--- config.mk ---
export PLATFORM = ihp-sg13g2
export DESIGN_NAME = ps2_host_tx_flat
export DESIGN_NICKNAME = d
export VERILOG_FILES = /design/src/rtl/ps2_host_tx_if.sv /design/src/rtl/ps2_host_tx.sv /design/src/flat_wrapper.sv
export SDC_FILE = /design/constraint.sdc
export NUM_CORES = 1
export LEC_CHECK = 0
export BUFFER_PORTS_ARGS = -buffer_cell sg13g2_buf_2
export CORE_MARGIN = 20
export CORE_UTILIZATION = 45
export CTS_CLUSTER_SIZE = 4
export DETAILED_ROUTE_END_ITERATION = 8
export PLACE_DENSITY_LB_ADDON = 0.2
export SLEW_MARGIN = 20
export SYNTH_ARGS = -nofsm -noshare
export SYNTH_HDL_FRONTEND = slang
export SYNTH_SLANG_ARGS = --single-unit
--- constraint.sdc ---
create_clock -name clk -period 2.53 [get_ports clk]
set_clock_uncertainty 0.15 [all_clocks]
set_input_delay 0.506 -clock clk [delete_from_list [all_inputs] [get_ports clk]]
set_output_delay 0.506 -clock clk [all_outputs]
set_load 0.05 [all_outputs]
--- src/rtl/ps2_host_tx_if.sv ---
// Command-side handshake and status bundle for the PS/2 host transmitter.
// The master drives a command byte in; the slave reports progress and outcome.
interface ps2_host_tx_if;
    logic [7:0] tx_data;
    logic       tx_valid;
    logic       tx_ready;
    logic       busy;
    logic       done;
    logic       ack_ok;
    logic       error;

    modport master (
        output tx_data, tx_valid,
        input  tx_ready, busy, done, ack_ok, error
    );

    modport slave (
        input  tx_data, tx_valid,
        output tx_ready, busy, done, ack_ok, error
    );
endinterface

--- src/rtl/ps2_host_tx.sv ---
// PS/2 host-to-device command transmitter: inhibit, request-to-send,
// device-clocked shift of one byte with odd parity, then ACK sampling.
module ps2_host_tx #(
    parameter int INHIBIT_CYCLES = 2500,
    parameter int REQ_CYCLES     = 25,
    parameter int TIMEOUT_CYCLES = 375000
) (
    input  logic            clk,
    input  logic            clr,
    ps2_host_tx_if.slave    bus,
    input  logic            ps2_clk_in,
    input  logic            ps2_data_in,
    output logic            ps2_clk_oe,
    output logic            ps2_data_oe
);
    localparam int CNT_W = 19;

    typedef enum logic [2:0] {IDLE, INHIBIT, REQ, SEND, WAIT_IDLE} state_t;

    state_t           state;
    logic [CNT_W-1:0] cnt;
    logic [3:0]       bit_idx;
    logic [10:0]      shift;
    logic             ps2_clk_p0, ps2_clk_p1, ps2_clk_p2;
    logic             ps2_data_p0, ps2_data_p1;
    logic             fall;
    logic             timeout;

    function automatic logic [CNT_W-1:0] sat_inc(input logic [CNT_W-1:0] v);
        return (v == {CNT_W{1'b1}}) ? v : v + 1'b1;
    endfunction

    // Stage boundary: two-flop synchronizers plus one history flop for edge detect
    always_ff @(posedge clk) begin
        ps2_clk_p0  <= ps2_clk_in;
        ps2_clk_p1  <= ps2_clk_p0;
        ps2_clk_p2  <= ps2_clk_p1;
        ps2_data_p0 <= ps2_data_in;
        ps2_data_p1 <= ps2_data_p0;
    end

    assign fall    = ps2_clk_p2 & ~ps2_clk_p1;
    assign timeout = (cnt == CNT_W'(TIMEOUT_CYCLES - 1));

    assign bus.tx_ready = (state == IDLE);
    assign bus.busy     = (state != IDLE);

    always_ff @(posedge clk) begin
        if (clr) begin
            state       <= IDLE;
            cnt         <= '0;
            bit_idx     <= '0;
            ps2_clk_oe  <= 1'b0;
            ps2_data_oe <= 1'b0;
            bus.done    <= 1'b0;
            bus.error   <= 1'b0;
            bus.ack_ok  <= 1'b0;
        end else begin
            bus.done  <= 1'b0;
            bus.error <= 1'b0;
            case (state)
                IDLE: begin
                    if (bus.tx_valid) begin
                        shift      <= {1'b1, ~^bus.tx_data, bus.tx_data};
                        bus.ack_ok <= 1'b0;
                        cnt        <= '0;
                        ps2_clk_oe <= 1'b1;
                        state      <= INHIBIT;
                    end
                end
                INHIBIT: begin
                    if (cnt == CNT_W'(INHIBIT_CYCLES - 1)) begin
                        cnt         <= '0;
                        ps2_data_oe <= 1'b1;
                        state       <= REQ;
                    end else begin
                        cnt <= sat_inc(cnt);
                    end
                end
                REQ: begin
                    if (cnt == CNT_W'(REQ_CYCLES - 1)) begin
                        cnt        <= '0;
                        bit_idx    <= '0;
                        ps2_clk_oe <= 1'b0;
                        state      <= SEND;
                    end else begin
                        cnt <= sat_inc(cnt);
                    end
                end
                SEND: begin
                    if (fall) begin
                        cnt <= '0;
                        if (bit_idx == 4'd10) begin
                            // Eleventh falling edge: the device's ACK is on the data line now
                            bus.ack_ok  <= ~ps2_data_p1;
                            ps2_data_oe <= 1'b0;
                            state       <= WAIT_IDLE;
                        end else begin
                            ps2_data_oe <= ~shift[bit_idx];
                            bit_idx     <= bit_idx + 4'd1;
                        end
                    end else if (timeout) begin
                        ps2_clk_oe  <= 1'b0;
                        ps2_data_oe <= 1'b0;
                        bus.ack_ok  <= 1'b0;
                        bus.done    <= 1'b1;
                        bus.error   <= 1'b1;
                        state       <= IDLE;
                    end else begin
                        cnt <= sat_inc(cnt);
                    end
                end
                WAIT_IDLE: begin
                    if (ps2_clk_p1 && ps2_data_p1) begin
                        bus.done <= 1'b1;
                        state    <= IDLE;
                    end else if (fall) begin
                        cnt <= '0;
                    end else if (timeout) begin
                        ps2_clk_oe  <= 1'b0;
                        ps2_data_oe <= 1'b0;
                        bus.ack_ok  <= 1'b0;
                        bus.done    <= 1'b1;
                        bus.error   <= 1'b1;
                        state       <= IDLE;
                    end else begin
                        cnt <= sat_inc(cnt);
                    end
                end
                default: state <= IDLE;
            endcase
        end
    end
endmodule

--- src/flat_wrapper.sv ---
// flat-port wrapper written by rule: the top's interface ports become plain ports
module ps2_host_tx_flat 
#(
    parameter int INHIBIT_CYCLES = 2500,
    parameter int REQ_CYCLES     = 25,
    parameter int TIMEOUT_CYCLES = 375000
)
  (clk, clr, ps2_clk_in, ps2_data_in, ps2_clk_oe, ps2_data_oe, bus_tx_data, bus_tx_valid, bus_tx_ready, bus_busy, bus_done, bus_ack_ok, bus_error);
  ps2_host_tx_if bus_i ();
  input  logic clk;
  input  logic clr;
  input  logic ps2_clk_in;
  input  logic ps2_data_in;
  output logic ps2_clk_oe;
  output logic ps2_data_oe;
  input wire logic [$bits(bus_i.tx_data)-1:0] bus_tx_data;
  input wire logic [$bits(bus_i.tx_valid)-1:0] bus_tx_valid;
  output wire logic [$bits(bus_i.tx_ready)-1:0] bus_tx_ready;
  output wire logic [$bits(bus_i.busy)-1:0] bus_busy;
  output wire logic [$bits(bus_i.done)-1:0] bus_done;
  output wire logic [$bits(bus_i.ack_ok)-1:0] bus_ack_ok;
  output wire logic [$bits(bus_i.error)-1:0] bus_error;
  assign bus_i.tx_data = bus_tx_data;
  assign bus_i.tx_valid = bus_tx_valid;
  assign bus_tx_ready = bus_i.tx_ready;
  assign bus_busy = bus_i.busy;
  assign bus_done = bus_i.done;
  assign bus_ack_ok = bus_i.ack_ok;
  assign bus_error = bus_i.error;
  ps2_host_tx #(.INHIBIT_CYCLES(INHIBIT_CYCLES), .REQ_CYCLES(REQ_CYCLES), .TIMEOUT_CYCLES(TIMEOUT_CYCLES)) u_core (.clk(clk), .clr(clr), .bus(bus_i), .ps2_clk_in(ps2_clk_in), .ps2_data_in(ps2_data_in), .ps2_clk_oe(ps2_clk_oe), .ps2_data_oe(ps2_data_oe));
endmodule
# [After elaboration in Yosys (flattened, before gate mapping)]
# Cells that the tools add are included.
[totals] ff_bits=45 in_bits=13
[classes] add_sub_neg=2 n_lt_le_gt_ge=1 eq_ne=18 muxes=49 bitwise=5 n_reduce_logical=16
[ops] operator="$mux 19" count=7
[ops] operator="$pmux 19 s5" count=1
[ops] operator="$eq 19x19->1 const B" count=2
[ops] operator="$mux 3" count=8
[ops] operator="$mux 1" count=22
[ops] operator="$add 19x1->19 const B" count=1
[ops] operator="$eq 19x12->1 const B" count=1
[ops] operator="$eq 19x5->1 const B" count=1
[ops] operator="$pmux 3 s5" count=1
[ops] operator="$mux 4" count=3
[ops] operator="$reduce_and 4->1" count=3
[ops] operator="$reduce_and 5->1" count=2
[ops] operator="$reduce_bool 3->1" count=3
[ops] operator="$ne 2x2->1 const B" count=4
[ops] operator="$pmux 4 s2" count=1
[ops] operator="$reduce_xnor 8->1" count=1
[ops] operator="$eq 3x2->1 const B" count=2
[ops] operator="$ne 2x1->1 const B" count=3
[ops] operator="$ne 3x3->1 const B" count=2
[ops] operator="$pmux 1 s3" count=2
[ops] operator="$reduce_and 3->1" count=2
[ops] operator="$lt 4x5->1 const B" count=1
[ops] operator="$reduce_bool 5->1" count=1
[ops] operator="$add 4x1->4 const B" count=1
[ops] operator="12 further kinds" count=16

# [Logic depth before layout (Yosys ltp)]
# Gate-level depths: netlist of run 1.
[depth] ltp_word=6 depth_mapped=10

# [Worst setup path before layout of run 1]
# No wires, ideal clock.
[synth_timing] path_kind="register to output" from="register u_core.state[1]" to="output bus_busy" arrival_time_ns=1.128 setup_slack_ns=0.746 stages_incl_launch_ff=5 n_path_buf=1 cell_sequence="dfrbpq_1 > buf_16 > or2_2 > nor2_1 > inv_1"
[synth_via] elab_chain_cells=1
[synth_rtl] item="start, declared" line="ps2_host_tx.sv:20" rtl="state_t state;"
[synth_rtl] item="start signal, assigned" line="ps2_host_tx.sv:50" rtl="state <= IDLE;"
[synth_rtl] item="start signal, assigned" line="ps2_host_tx.sv:68" rtl="state <= INHIBIT;"
[synth_rtl] item="start signal, assigned" line="ps2_host_tx.sv:75" rtl="state <= REQ;"
[synth_rtl] item="$reduce_bool 3->1" line="ps2_host_tx.sv:46" rtl="assign bus.busy = (state != IDLE);"
[synth_rtl] item="end, declared" line="flat_wrapper.sv:19" rtl="output wire logic [$bits(bus_i.busy)-1:0] bus_busy;"
# No other way between the ends.

# [Worst setup path after layout of run 1]
[layout_timing] from="register u_core.state[2]" to="register u_core.cnt[3]"
[layout_via] elab_chain_cells=3 word_cells_on_any_way=10
[layout_rtl] item="$eq 3x3->1, or another cell as far along" line="ps2_host_tx.sv:61" rtl="case (state)"
[layout_rtl] item="$reduce_bool 5->1 (no source line) / $ne 2x2->1 (equally long branches)"
[layout_rtl] item="$reduce_and 3->1 (no source line)"
[layout_rtl] item="end signal, assigned" line="ps2_host_tx.sv:77" rtl="cnt <= sat_inc(cnt);"
[layout_rtl] item="end signal, assigned" line="ps2_host_tx.sv:87" rtl="cnt <= sat_inc(cnt);"
[layout_rtl] item="end signal, assigned" line="ps2_host_tx.sv:110" rtl="cnt <= sat_inc(cnt);"
[layout_rtl] item="end, declared" line="ps2_host_tx.sv:21" rtl="logic [CNT_W-1:0] cnt;"
# Several ways; a longest one is shown, not always the timed one.
# A chain may end at the register's enable or synchronous reset.

==> reports/metrics.cfg, run 1 <==
[route]
post_drt_via_cell_ratio=6.40
wl_metal3_um=4230
initialDrtViolationCount=205
wirelength_um=9100
detailroute.via_count=2539
route.layer.metal2.wl_um=4520
ant_nets=0
remaining_drc_errors=0
route.detailed.wl_per_inst_um=22.9
detailroute.wirelength.metal4_um=296
number_of_iterations_in_the_first_detailed_routing_pass=4

[floorplanning]
die-width_um=147
num_tap_cells=0
die_h_um=147
standard_cell_row_count=27
ioPinCount=20
initial_core_util=0.473
fp.dieArea_mm2=0.0216
coreArea_mm2=0.0109

[power]
power-per-cell-area_mw_per_mm2=280
cellLeakagePower_nw=344
irDropWorstVdd_v=0.00546

[clock_network]
post-cts-setup-buffers=0
clk_pin_slew_worst_paths_ns=0.05
cts_made_buffers=9
worst_skew_pair.late_latency_ns=0.23
cts.hold.buffers_added=0
htree_levels=3
root_buffer=sg13g2_buf_4
post_cts.resized_instances=0
cts_buffer_depth=2
tritoncts=done
clkSinkCount=45

[setup_path]
critPathArrivalTime_ns=1.84
regToRegEndpoint=u_core.cnt[3]
worstSetupEndpoint=u_core.cnt[3]
critPathCaptureType=flop
critical_path.startpoint_type=flop
setup.reg_to_reg.worst_slack_ns=0.64
critPathMaxFanout=8
critical_path.startpoint=u_core.state[2]
reg2regPathDepth=8
worstPathRequired_ns=2.48
path_class=reg -> reg
reg2reg_from=u_core.state[2]

[sta]
drv_fanout=0
hold_vio_cnt_final=0
final.min_clock_period_ns=1.89
timing.final.crit_share=0.748
report.final.setup_viol=0
worst_slew_pin_slew_ns=0.355
rsz0062_at_grt=no
timing.setup.tns_ns=0
remaining_max_slew_budget_at_the_tightest_pin=0.859
clock.fmax_ghz=0.529
final.setup.worst_slack_ns=0.639
final_max_slew_viol_count=0

[final_layout]
insertedDiodeCount=0
nets=409
layout-area-overhead-vs-synth_pct=9.30
fraction_of_final_layout_cells_with_drive_strength_greater_than_1=0.0907
fin_util=0.518

[grt]
grtUsageTotal=0.0599
grt_antenna_before_repair=0
maximum_number_of_pins_on_one_net_before_global_route_repair=9
global_route_wire_length_before_repair_um=15000
grt_remaining_overflow=0
first_global_vias=2533

[status]
run_status=completed

[logic_synthesis]
postSynthRegisterBits=45
netlist_top_cells_area=sg13g2_dfrbpq_1, sg13g2_a21oi_1, sg13g2_nand3_1, sg13g2_nor2_1, sg13g2_nor3_1
synth_most_common_cell=sg13g2_dfrbpq_1
synthCells=321
synth_cell_type_count=37
synth.top_cell.area_share=0.428
synth_ff_type=sg13g2_dfrbpq_1
yosysTopAreaCell=sg13g2_dfrbpq_1
yosysWarnings=1
synth_commonest_cells=sg13g2_dfrbpq_1, sg13g2_a21oi_1, sg13g2_nor2_1
syn-cell-area_mm2=0.00515
synth.yosys.seq_area_share=0.428
syn_avg_cell_area_um2=16.0

[min_path]
hold_class=reg -> reg
worst_hold_start=u_core.ps2_clk_p0

[placement]
routabilityCongestion=0.480
dp_hpwl_um=7020
preCtsSetupSlack_ns=0.630
buffer_ports.inserted=19

[flow_run]
maxCapViolations=0

worst min path at each step:
stage                     slack, ns                 end  cells past startpoint
final                          0.03   u_core.ps2_clk_p1                      0
after detailed placement       0.03  u_core.ps2_data_p1                      0
after floorplan                0.03   u_core.ps2_clk_p1                      0
after global routing           0.03   u_core.ps2_clk_p1                      0
after CTS                      0.03   u_core.ps2_clk_p1                      0
after global placement         0.03   u_core.ps2_clk_p1                      0
layout make-up:
cell class              instances  area (um2)
clock inverters                 3        16.3
inverters                      10        54.4
repair buffers                 37         303
fillers                       658        5250
tie cells                      45         327
clock buffers                   9         131
multi-input cells             248        2590
flip-flops and latches         45        2200
state kept, by name, indices dropped and copies added (netlist names), 3 cells and up:
| name | cells |
|---|---|
| u_core.bit_idx | 4 |
| u_core.cnt | 19 |
| u_core.shift | 9 |
| u_core.state | 3 |
metal layers:
metal	part of all wire	GRT usage	vias to the layer above
Metal4	0.033	0	4
Metal5	0.0066	0	-
Metal3	0.46	0.0984	62
Metal2	0.50	0.147	1171
Metal1	-	-	1302
worst max-delay path: stages (launching register included):
cell and delay (ns):
sg13g2_dfrbpq_1 0.21, sg13g2_buf_1 0.14, sg13g2_nand3b_1 0.31, sg13g2_o21ai_1 0.14
sg13g2_nand4_1 0.22, sg13g2_and2_1 0.21, sg13g2_buf_1 0.15, sg13g2_and4_1 0.12
sg13g2_nor4_2 0.10
placed cells by master, fill, tap and decap left out, types with 2 or more instances in the layout:
cell type	n
sg13g2_buf_4	9
sg13g2_buf_2	19
sg13g2_mux2_1	8
sg13g2_buf_1	18
sg13g2_mux4_1	2
sg13g2_nand4_1	11
sg13g2_nand2b_1	9
sg13g2_tiehi	45
sg13g2_and4_1	8
sg13g2_nor3_1	18
sg13g2_dfrbpq_1	45
sg13g2_nand3b_1	7
sg13g2_o21ai_1	15
sg13g2_a21oi_1	37
sg13g2_or2_1	4
sg13g2_a21o_1	5
sg13g2_a22oi_1	5
sg13g2_nor4_2	3
sg13g2_nor4_1	5
sg13g2_nor2_1	24
sg13g2_xor2_1	2
sg13g2_and2_1	13
sg13g2_and3_1	5
sg13g2_nand3_1	20
sg13g2_inv_1	13
sg13g2_a221oi_1	7
sg13g2_nand2_1	21
sg13g2_nor2b_1	5
sg13g2_xnor2_1	8
per-stage QoR:
step	hold WS (ns)	cells	power (W)	cell area [um2]
finish	0.0341	397	0.00158	5630
global route	0.0328	397	0.00164	5630
CTS	0.0310	397	0.00159	5630
detailed placement	0.0348	385	0.00129	5480
global placement	0.0348	385	0.00129	5480
floorplan	0.0336	365	0.00125	5470
logic make-up (layout without fill, tap and decap cells):
group / count (synthesis) / after routing / synth area share
simple gates: 159 / 159 / 0.298
compound gates: 69 / 69 / 0.134
flops: 45 / 45 / 0.428
buf+inv: 27 / 59 / 0.0670
xor+xnor: 10 / 10 / 0.0282
mux: 10 / 10 / 0.0430
other cells: 1 / 45 / 0.00141
report_power, final:
| part | internal, W | switching [W] |
|---|---|---|
| Clock | 0.000134 | 0.000161 |
| Combinational | 0.0000891 | 0.000135 |
| Sequential | 0.00103 | 0.0000260 |
Power figures use the tool's default switching activity.
==> run 2, diff against run 1 <==
==> constraint.sdc (replaced) <==
create_clock -name clk -period 1.86 [get_ports clk]
set_clock_uncertainty 0.15 [all_clocks]
set_input_delay 0.372 -clock clk [delete_from_list [all_inputs] [get_ports clk]]
set_output_delay 0.372 -clock clk [all_outputs]
set_load 0.05 [all_outputs]
==> run 2 against run 1 <==
  * Hold slack better by 0.013 ns
  * Routed wire length is 0.30% higher
  * Worst setup slack worse by 0.44 ns
  * First-iteration DRC count is 21% lower
  * Power is 36% higher
  * Sequential power is 36% higher
  * Clock power is 36% higher
  * Non-clock buffer count is 4 higher
  * Register-to-register slack worse by 0.44 ns
==> reports/metrics.cfg, run 2 (synthesis results as in run 1) <==
[status]
run_status=completed  ; unchanged

[setup_path]
critPathCaptureType=flop  ; unchanged
worst-path-buf-inv=1  ; was 2
critical_path.top_delay_family=simple AND/OR/NAND/NOR gates  ; unchanged
worstPathCellList=or2_2 -> o21ai_1 -> nand4_1 -> nand2_1 -> buf_1 -> a21oi_1 -> nor3_1  ; was buf_1 -> nand3b_1 -> o21ai_1 -> nand4_1 -> and2_1 -> buf_1 -> and4_1 -> nor4_2
reg2reg_from=u_core.state[0]  ; was u_core.state[2]
regToRegEndpoint=u_core.cnt[5]  ; was u_core.cnt[3]
setup.reg_to_reg.worst_slack_ns=0.20  ; was 0.64 ns
timing.critical_path.slowest_cell_delay_ns=0.26  ; was 0.31 ns
reg2regPathDepth=7  ; was 8
critical_path.startpoint_type=flop  ; unchanged
worstPathRequired_ns=1.80  ; was 2.48 ns
path_class=reg -> reg  ; unchanged
critPathArrivalTime_ns=1.61  ; was 1.84 ns
critPathMaxFanout=8  ; unchanged
timing.critical_path.slowest_stage_cell=sg13g2_dfrbpq_1  ; was sg13g2_nand3b_1

[floorplanning]
die_h_um=147  ; unchanged
standard_cell_row_count=27  ; unchanged
die-width_um=147  ; unchanged
initial_core_util=0.473  ; unchanged
num_tap_cells=0  ; unchanged
fp.dieArea_mm2=0.0216  ; unchanged
ioPinCount=20  ; unchanged
coreArea_mm2=0.0109  ; unchanged

[clock_network]
post-cts-setup-buffers=0  ; unchanged
cts_made_buffers=9  ; unchanged
clkSinkCount=45  ; unchanged
root_buffer=sg13g2_buf_4  ; unchanged
cts_buffer_depth=2  ; unchanged
clk_pin_slew_worst_paths_ns=0.04  ; was 0.05 ns
post_cts.resized_instances=0  ; unchanged
htree_levels=3  ; unchanged
worst_skew_pair.late_latency_ns=0.23  ; about the same
cts.hold.buffers_added=0  ; unchanged
tritoncts=done  ; unchanged

[final_layout]
fraction_of_final_layout_cells_with_drive_strength_greater_than_1=0.0923  ; was 0.0907
reg_top3=u_core.cnt x19, u_core.shift x9, u_core.bit_idx x4  ; unchanged
insertedDiodeCount=0  ; unchanged
layout-area-overhead-vs-synth_pct=9.90  ; was 9.30%
nets=413  ; was 409
largest_reg_flops=19  ; unchanged
finalInstanceArea_mm2=0.00566  ; was 0.00563 mm2
fin_util=0.520  ; was 0.518
largest-register=u_core.cnt  ; unchanged
fillers=642  ; was 658
commonest_non_fill_non_tap_cells_in_the_layout=sg13g2_dfrbpq_1, sg13g2_tiehi, sg13g2_a21oi_1  ; unchanged

[min_path]
worst_hold_start=u_core.ps2_clk_p0  ; unchanged
min_path_cells=0  ; unchanged
timing.hold.worst_endpoint=u_core.ps2_clk_p1  ; unchanged
hold_class=reg -> reg  ; unchanged

[grt]
maximum_number_of_pins_on_one_net_before_global_route_repair=9  ; unchanged
first_global_vias=2559  ; was 2,533
global_route_wire_length_before_repair_um=15100  ; was 15,000 um
grt_antenna_before_repair=0  ; unchanged
grt_remaining_overflow=0  ; unchanged
grtUsageTotal=0.0609  ; was 0.0599

[sta]
report.final.setup_viol=0  ; unchanged
timing.final.crit_share=0.895  ; was 0.748
drv_fanout=0  ; unchanged
hold_vio_cnt_final=0  ; unchanged
finalHoldWorstSlack_ns=0.0475  ; was 0.0341 ns
final.min_clock_period_ns=1.66  ; was 1.89 ns
rsz0062_at_grt=no  ; unchanged
worst_slew_pin_slew_ns=0.375  ; was 0.355 ns
remaining_max_slew_budget_at_the_tightest_pin=0.850  ; was 0.859
timing.setup.tns_ns=0  ; unchanged
final_max_slew_viol_count=0  ; unchanged
clock.fmax_ghz=0.601  ; was 0.529 GHz

[power]
irDropWorstVdd_v=0.00301  ; was 0.00546 V
cellLeakagePower_nw=345  ; was 344 nW
power.internal_w=0.00171  ; was 0.00125 W
share_of_power_burned_in_combinational_logic=0.143  ; was 0.142
power-per-cell-area_mw_per_mm2=379  ; was 280 mW/mm2
share_clk_of_total_power=0.187  ; was 0.188
switching_power_w=0.000437  ; was 0.000322 W
sequentialPowerShare=0.669  ; was 0.670
switching_share=0.204  ; about the same

[route]
wirelength_um=9130  ; was 9100 um
route.detailed.wl_per_inst_um=22.8  ; was 22.9 um
detailroute.wirelength.metal4_um=258  ; was 296 um
remaining_drc_errors=0  ; unchanged
wl_metal3_um=4280  ; was 4230 um
route.layer.metal2.wl_um=4570  ; was 4520 um
detailroute.via_count=2503  ; was 2,539
initialDrtViolationCount=161  ; was 205
ant_nets=0  ; unchanged
post_drt_via_cell_ratio=6.24  ; was 6.40
number_of_iterations_in_the_first_detailed_routing_pass=4  ; unchanged

[placement]
routabilityCongestion=0.479  ; was 0.480
buffer_ports.inserted=19  ; unchanged
dpl-instance-area_mm2=0.00551  ; was 0.00548 mm2
dp_hpwl_um=7120  ; was 7020 um

[flow_run]
maxCapViolations=0  ; unchanged

[run 2: layout make-up]
type / count / area [um2] / share of cell area
inverter: 10 / 54.4 / 0.00962
sequential: 45 / 2200 / 0.390
clock inverter: 3 / 16.3 / 0.00289
tie: 45 / 327 / 0.0577
multi-input combinational: 248 / 2590 / 0.458
clock buffer: 9 / 131 / 0.0231
timing repair buffer: 41 / 334 / 0.0590
[run 2: routing by layer]
metal | part of all wire | GRT usage
Metal5 | 0.0031 | 0
Metal3 | 0.47 | 0.101
Metal2 | 0.50 | 0.148
Metal4 | 0.028 | 0
[run 2: per-stage QoR]
| stage | std cells | power [W] | worst slack, ns |
|---|---|---|---|
| 6_report | 401 | 0.00214 | 0.196 |
| 5_1_grt | 401 | 0.00224 | 0.0464 |
| 4_1_cts | 401 | 0.00216 | 0.210 |
| 3_5_place_dp | 389 | 0.00175 | 0.219 |
| 3_3_place_gp | 389 | 0.00175 | 0.250 |
| 2_1_floorplan | 365 | 0.00170 | 0.210 |
[run 2: worst max path at each step]
stage	from	endpoint	slack (ns)	cells after the start
after floorplan	u_core.state[1]	bus_busy	0.21	4
after global placement	bus_tx_valid	u_core.cnt[10]	0.25	7
after detailed placement	bus_tx_valid	u_core.cnt[10]	0.22	7
after CTS	u_core.state[0]	u_core.cnt[5]	0.21	7
after global routing	u_core.cnt[11]	u_core.cnt[5]	0.05	7
final	u_core.state[0]	u_core.cnt[5]	0.20	7
[run 2: worst register-to-register path, stage by stage (launching register included)]
cell             delay [ns]
sg13g2_dfrbpq_1        0.26
sg13g2_or2_2           0.20
sg13g2_o21ai_1         0.14
sg13g2_nand4_1         0.20
sg13g2_nand2_1         0.21
sg13g2_buf_1           0.19
sg13g2_a21oi_1         0.07
sg13g2_nor3_1          0.11
[run 2: power by group through the flow]
stage | registers (W) | clock network [W] | logic (W)
2_1_floorplan | 0.00145 | 0 | 0.000251
5_1_grt | 0.00144 | 0.000453 | 0.000341
3_3_place_gp | 0.00145 | 0 | 0.000299
3_5_place_dp | 0.00145 | 0 | 0.000302
6_report | 0.00144 | 0.000402 | 0.000307
4_1_cts | 0.00144 | 0.000419 | 0.000305
==> run 3, diff against run 2 <==
--- a/config.mk
+++ b/config.mk
@@ -6,11 +6,10 @@
 export NUM_CORES = 1
 export LEC_CHECK = 0
 export BUFFER_PORTS_ARGS = -buffer_cell sg13g2_buf_2
-export CORE_MARGIN = 20
 export CORE_UTILIZATION = 45
 export CTS_CLUSTER_SIZE = 4
 export DETAILED_ROUTE_END_ITERATION = 8
-export PLACE_DENSITY_LB_ADDON = 0.2
+export PLACE_DENSITY = 0.63
 export SLEW_MARGIN = 20
 export SYNTH_ARGS = -nofsm -noshare
 export SYNTH_HDL_FRONTEND = slang
==> run 3 against run 2 <==
  * Sequential share of layout area stayed put
  * Sequential power hardly changed
  * Global-route usage is 0.49 points higher
  * Fmax is 2.5% lower
  * Register-to-register slack worse by 0.04 ns
  * Power is 0.16% lower
  * Die area is 6.7% lower
  * Core utilization stayed put
  * Non-clock buffer count stayed put
  * Combinational power hardly changed
  * Critical path type unchanged
  * Largest cell class unchanged
==> reports/metrics.cfg, run 3 (synthesis results as in run 1) <==
[status]
run_status=completed  ; unchanged

[sta]
worst_slew_pin_slew_ns=0.306  ; was 0.375 ns
drv_fanout=0  ; unchanged
clock.fmax_ghz=0.586  ; was 0.601 GHz
timing.final.crit_share=0.917  ; was 0.895
timing.setup.tns_ns=0  ; unchanged
final_max_slew_viol_count=0  ; unchanged
remaining_max_slew_budget_at_the_tightest_pin=0.878  ; was 0.850
hold_vio_cnt_final=0  ; unchanged
rsz0062_at_grt=no  ; unchanged
final.min_clock_period_ns=1.71  ; was 1.66 ns
report.final.setup_viol=0  ; unchanged

[min_path]
hold_class=reg -> reg  ; unchanged
worst_hold_start=u_core.ps2_clk_p0  ; unchanged
min_path_cells=0  ; unchanged
timing.hold.worst_endpoint=u_core.ps2_clk_p1  ; unchanged

[grt]
grt_antenna_before_repair=0  ; unchanged
global_route_wire_length_before_repair_um=15200  ; was 15,100 um
grt_busiest_layer=Metal2  ; unchanged
grtUsageTotal=0.0658  ; was 0.0609
metal2_track_usage_gr=0.156  ; was 0.148
metal3_usage=0.111  ; was 0.101
maximum_number_of_pins_on_one_net_before_global_route_repair=9  ; unchanged
grt_util_metal4=0.00138  ; was 0
grt_remaining_overflow=0  ; unchanged
first_global_vias=2537  ; was 2,559

[power]
share_of_power_burned_in_combinational_logic=0.142  ; was 0.143
switching_power_w=0.000433  ; was 0.000437 W
cellLeakagePower_nw=339  ; was 345 nW
switching_share=0.202  ; was 0.204
power.internal_w=0.00171  ; about the same
irDropWorstVdd_v=0.00348  ; was 0.00301 V
power-per-cell-area_mw_per_mm2=378  ; was 379 mW/mm2
share_clk_of_total_power=0.188  ; was 0.187
sequentialPowerShare=0.670  ; was 0.669

[setup_path]
worstPathCellList=or2_2 -> o21ai_1 -> nand4_1 -> nand2_1 -> buf_1 -> a21oi_1 -> nor3_1  ; unchanged
setup.reg_to_reg.worst_slack_ns=0.15  ; was 0.20 ns
timing.critical_path.slowest_cell_delay_ns=0.25  ; was 0.26 ns
worstPathRequired_ns=1.81  ; was 1.80 ns
timing.critical_path.slowest_stage_cell=sg13g2_dfrbpq_1  ; unchanged
regToRegEndpoint=u_core.cnt[5]  ; unchanged
critPathArrivalTime_ns=1.66  ; was 1.61 ns
reg2reg_from=u_core.state[1]  ; was u_core.state[0]
critical_path.startpoint_type=flop  ; unchanged
critPathMaxFanout=8  ; unchanged
critPathCaptureType=flop  ; unchanged
reg2regPathDepth=7  ; unchanged
path_class=reg -> reg  ; unchanged

[final_layout]
nets=413  ; unchanged
insertedDiodeCount=0  ; unchanged
largest-register=u_core.cnt  ; unchanged
layout-area-overhead-vs-synth_pct=9.90  ; unchanged
reg_top3=u_core.cnt x19, u_core.shift x9, u_core.bit_idx x4  ; unchanged
commonest_non_fill_non_tap_cells_in_the_layout=sg13g2_dfrbpq_1, sg13g2_tiehi, sg13g2_a21oi_1  ; unchanged
largest_reg_flops=19  ; unchanged
fraction_of_final_layout_cells_with_drive_strength_greater_than_1=0.0923  ; unchanged
fin_util=0.520  ; unchanged

[clock_network]
post-cts-setup-buffers=0  ; unchanged
cts.hold.buffers_added=0  ; unchanged
clkSinkCount=45  ; unchanged
htree_levels=3  ; unchanged
cts_buffer_depth=2  ; unchanged
post_cts.resized_instances=0  ; unchanged
tritoncts=done  ; unchanged
cts_made_buffers=9  ; unchanged
clk_pin_slew_worst_paths_ns=0.05  ; was 0.04 ns
root_buffer=sg13g2_buf_4  ; unchanged
worst_skew_pair.late_latency_ns=0.23  ; about the same

[floorplanning]
die-width_um=142  ; was 147 um
die_h_um=142  ; was 147 um
standard_cell_row_count=27  ; unchanged
num_tap_cells=0  ; unchanged
coreArea_mm2=0.0109  ; unchanged
ioPinCount=20  ; unchanged
fp.dieArea_mm2=0.0202  ; was 0.0216 mm2
initial_core_util=0.473  ; unchanged

[route]
wirelength_um=9240  ; was 9130 um
detailroute.via_count=2526  ; was 2,503
ant_nets=0  ; unchanged
post_drt_via_cell_ratio=6.30  ; was 6.24
route.detailed.wl_per_inst_um=23.0  ; was 22.8 um
number_of_iterations_in_the_first_detailed_routing_pass=4  ; unchanged
initialDrtViolationCount=188  ; was 161
remaining_drc_errors=0  ; unchanged

[placement]
buffer_ports.inserted=19  ; unchanged
dp_hpwl_um=7090  ; was 7120 um
routabilityCongestion=0.481  ; was 0.479

[flow_run]
maxCapViolations=0  ; unchanged

## run 3: cell counts in the layout (fill, tap and decap cells not counted)
No cell type changed its count.
## run 3: power groups by stage
stage	sequential, W	clock (W)	combinational, W
3_3_place_gp	0.00145	0	0.000300
5_1_grt	0.00144	0.000459	0.000337
3_5_place_dp	0.00145	0	0.000301
6_report	0.00143	0.000402	0.000305
2_1_floorplan	0.00145	0	0.000251
4_1_cts	0.00144	0.000417	0.000303
## run 3: routing by layer
layer,vias to the layer above,routed length [um]
Metal1,1311,-
Metal2,1154,4540
Metal3,58,4390
Metal4,3,284
Metal5,-,21
## run 3: worst max-delay path, delay by kind of cell, from the launching register on
| family | cells | cell delay (ns) |
|---|---|---|
| compound gates | 2 | 0.26 |
| simple gates | 4 | 0.70 |
| buf+inv | 1 | 0.22 |
| flops | 1 | 0.25 |
## run 3: through the flow
step / worst slack (ns) / total power, W / cell area [um2] / std cells / hold WS [ns]
2_1_floorplan: 0.210 / 0.00170 / 5470 / 365 / 0.0336
4_1_cts: 0.188 / 0.00216 / 5660 / 401 / 0.0476
5_1_grt: 0.0560 / 0.00224 / 5660 / 401 / 0.0485
3_3_place_gp: 0.198 / 0.00175 / 5510 / 389 / 0.0353
3_5_place_dp: 0.210 / 0.00176 / 5510 / 389 / 0.0342
6_report: 0.154 / 0.00214 / 5660 / 401 / 0.0460
## run 3: how the worst max path moves through the flow
stage,from,to,slack (ns)
detailed placement,u_core.state[0],u_core.cnt[5],0.21
CTS,u_core.state[0],u_core.cnt[5],0.19
global route,u_core.state[1],u_core.cnt[9],0.06
global placement,u_core.state[0],u_core.cnt[5],0.20
finish,u_core.state[1],u_core.cnt[5],0.15
floorplan,u_core.state[1],bus_busy,0.21
## run 3: cell type report
class | instances | area, um2
repair buffers | 41 | 334
multi-input cells | 248 | 2590
clock buffers | 9 | 131
tie cells | 45 | 327
inverters | 10 | 54.4
fillers | 664 | 5220
clock inverters | 3 | 16.3
flip-flops and latches | 45 | 2200
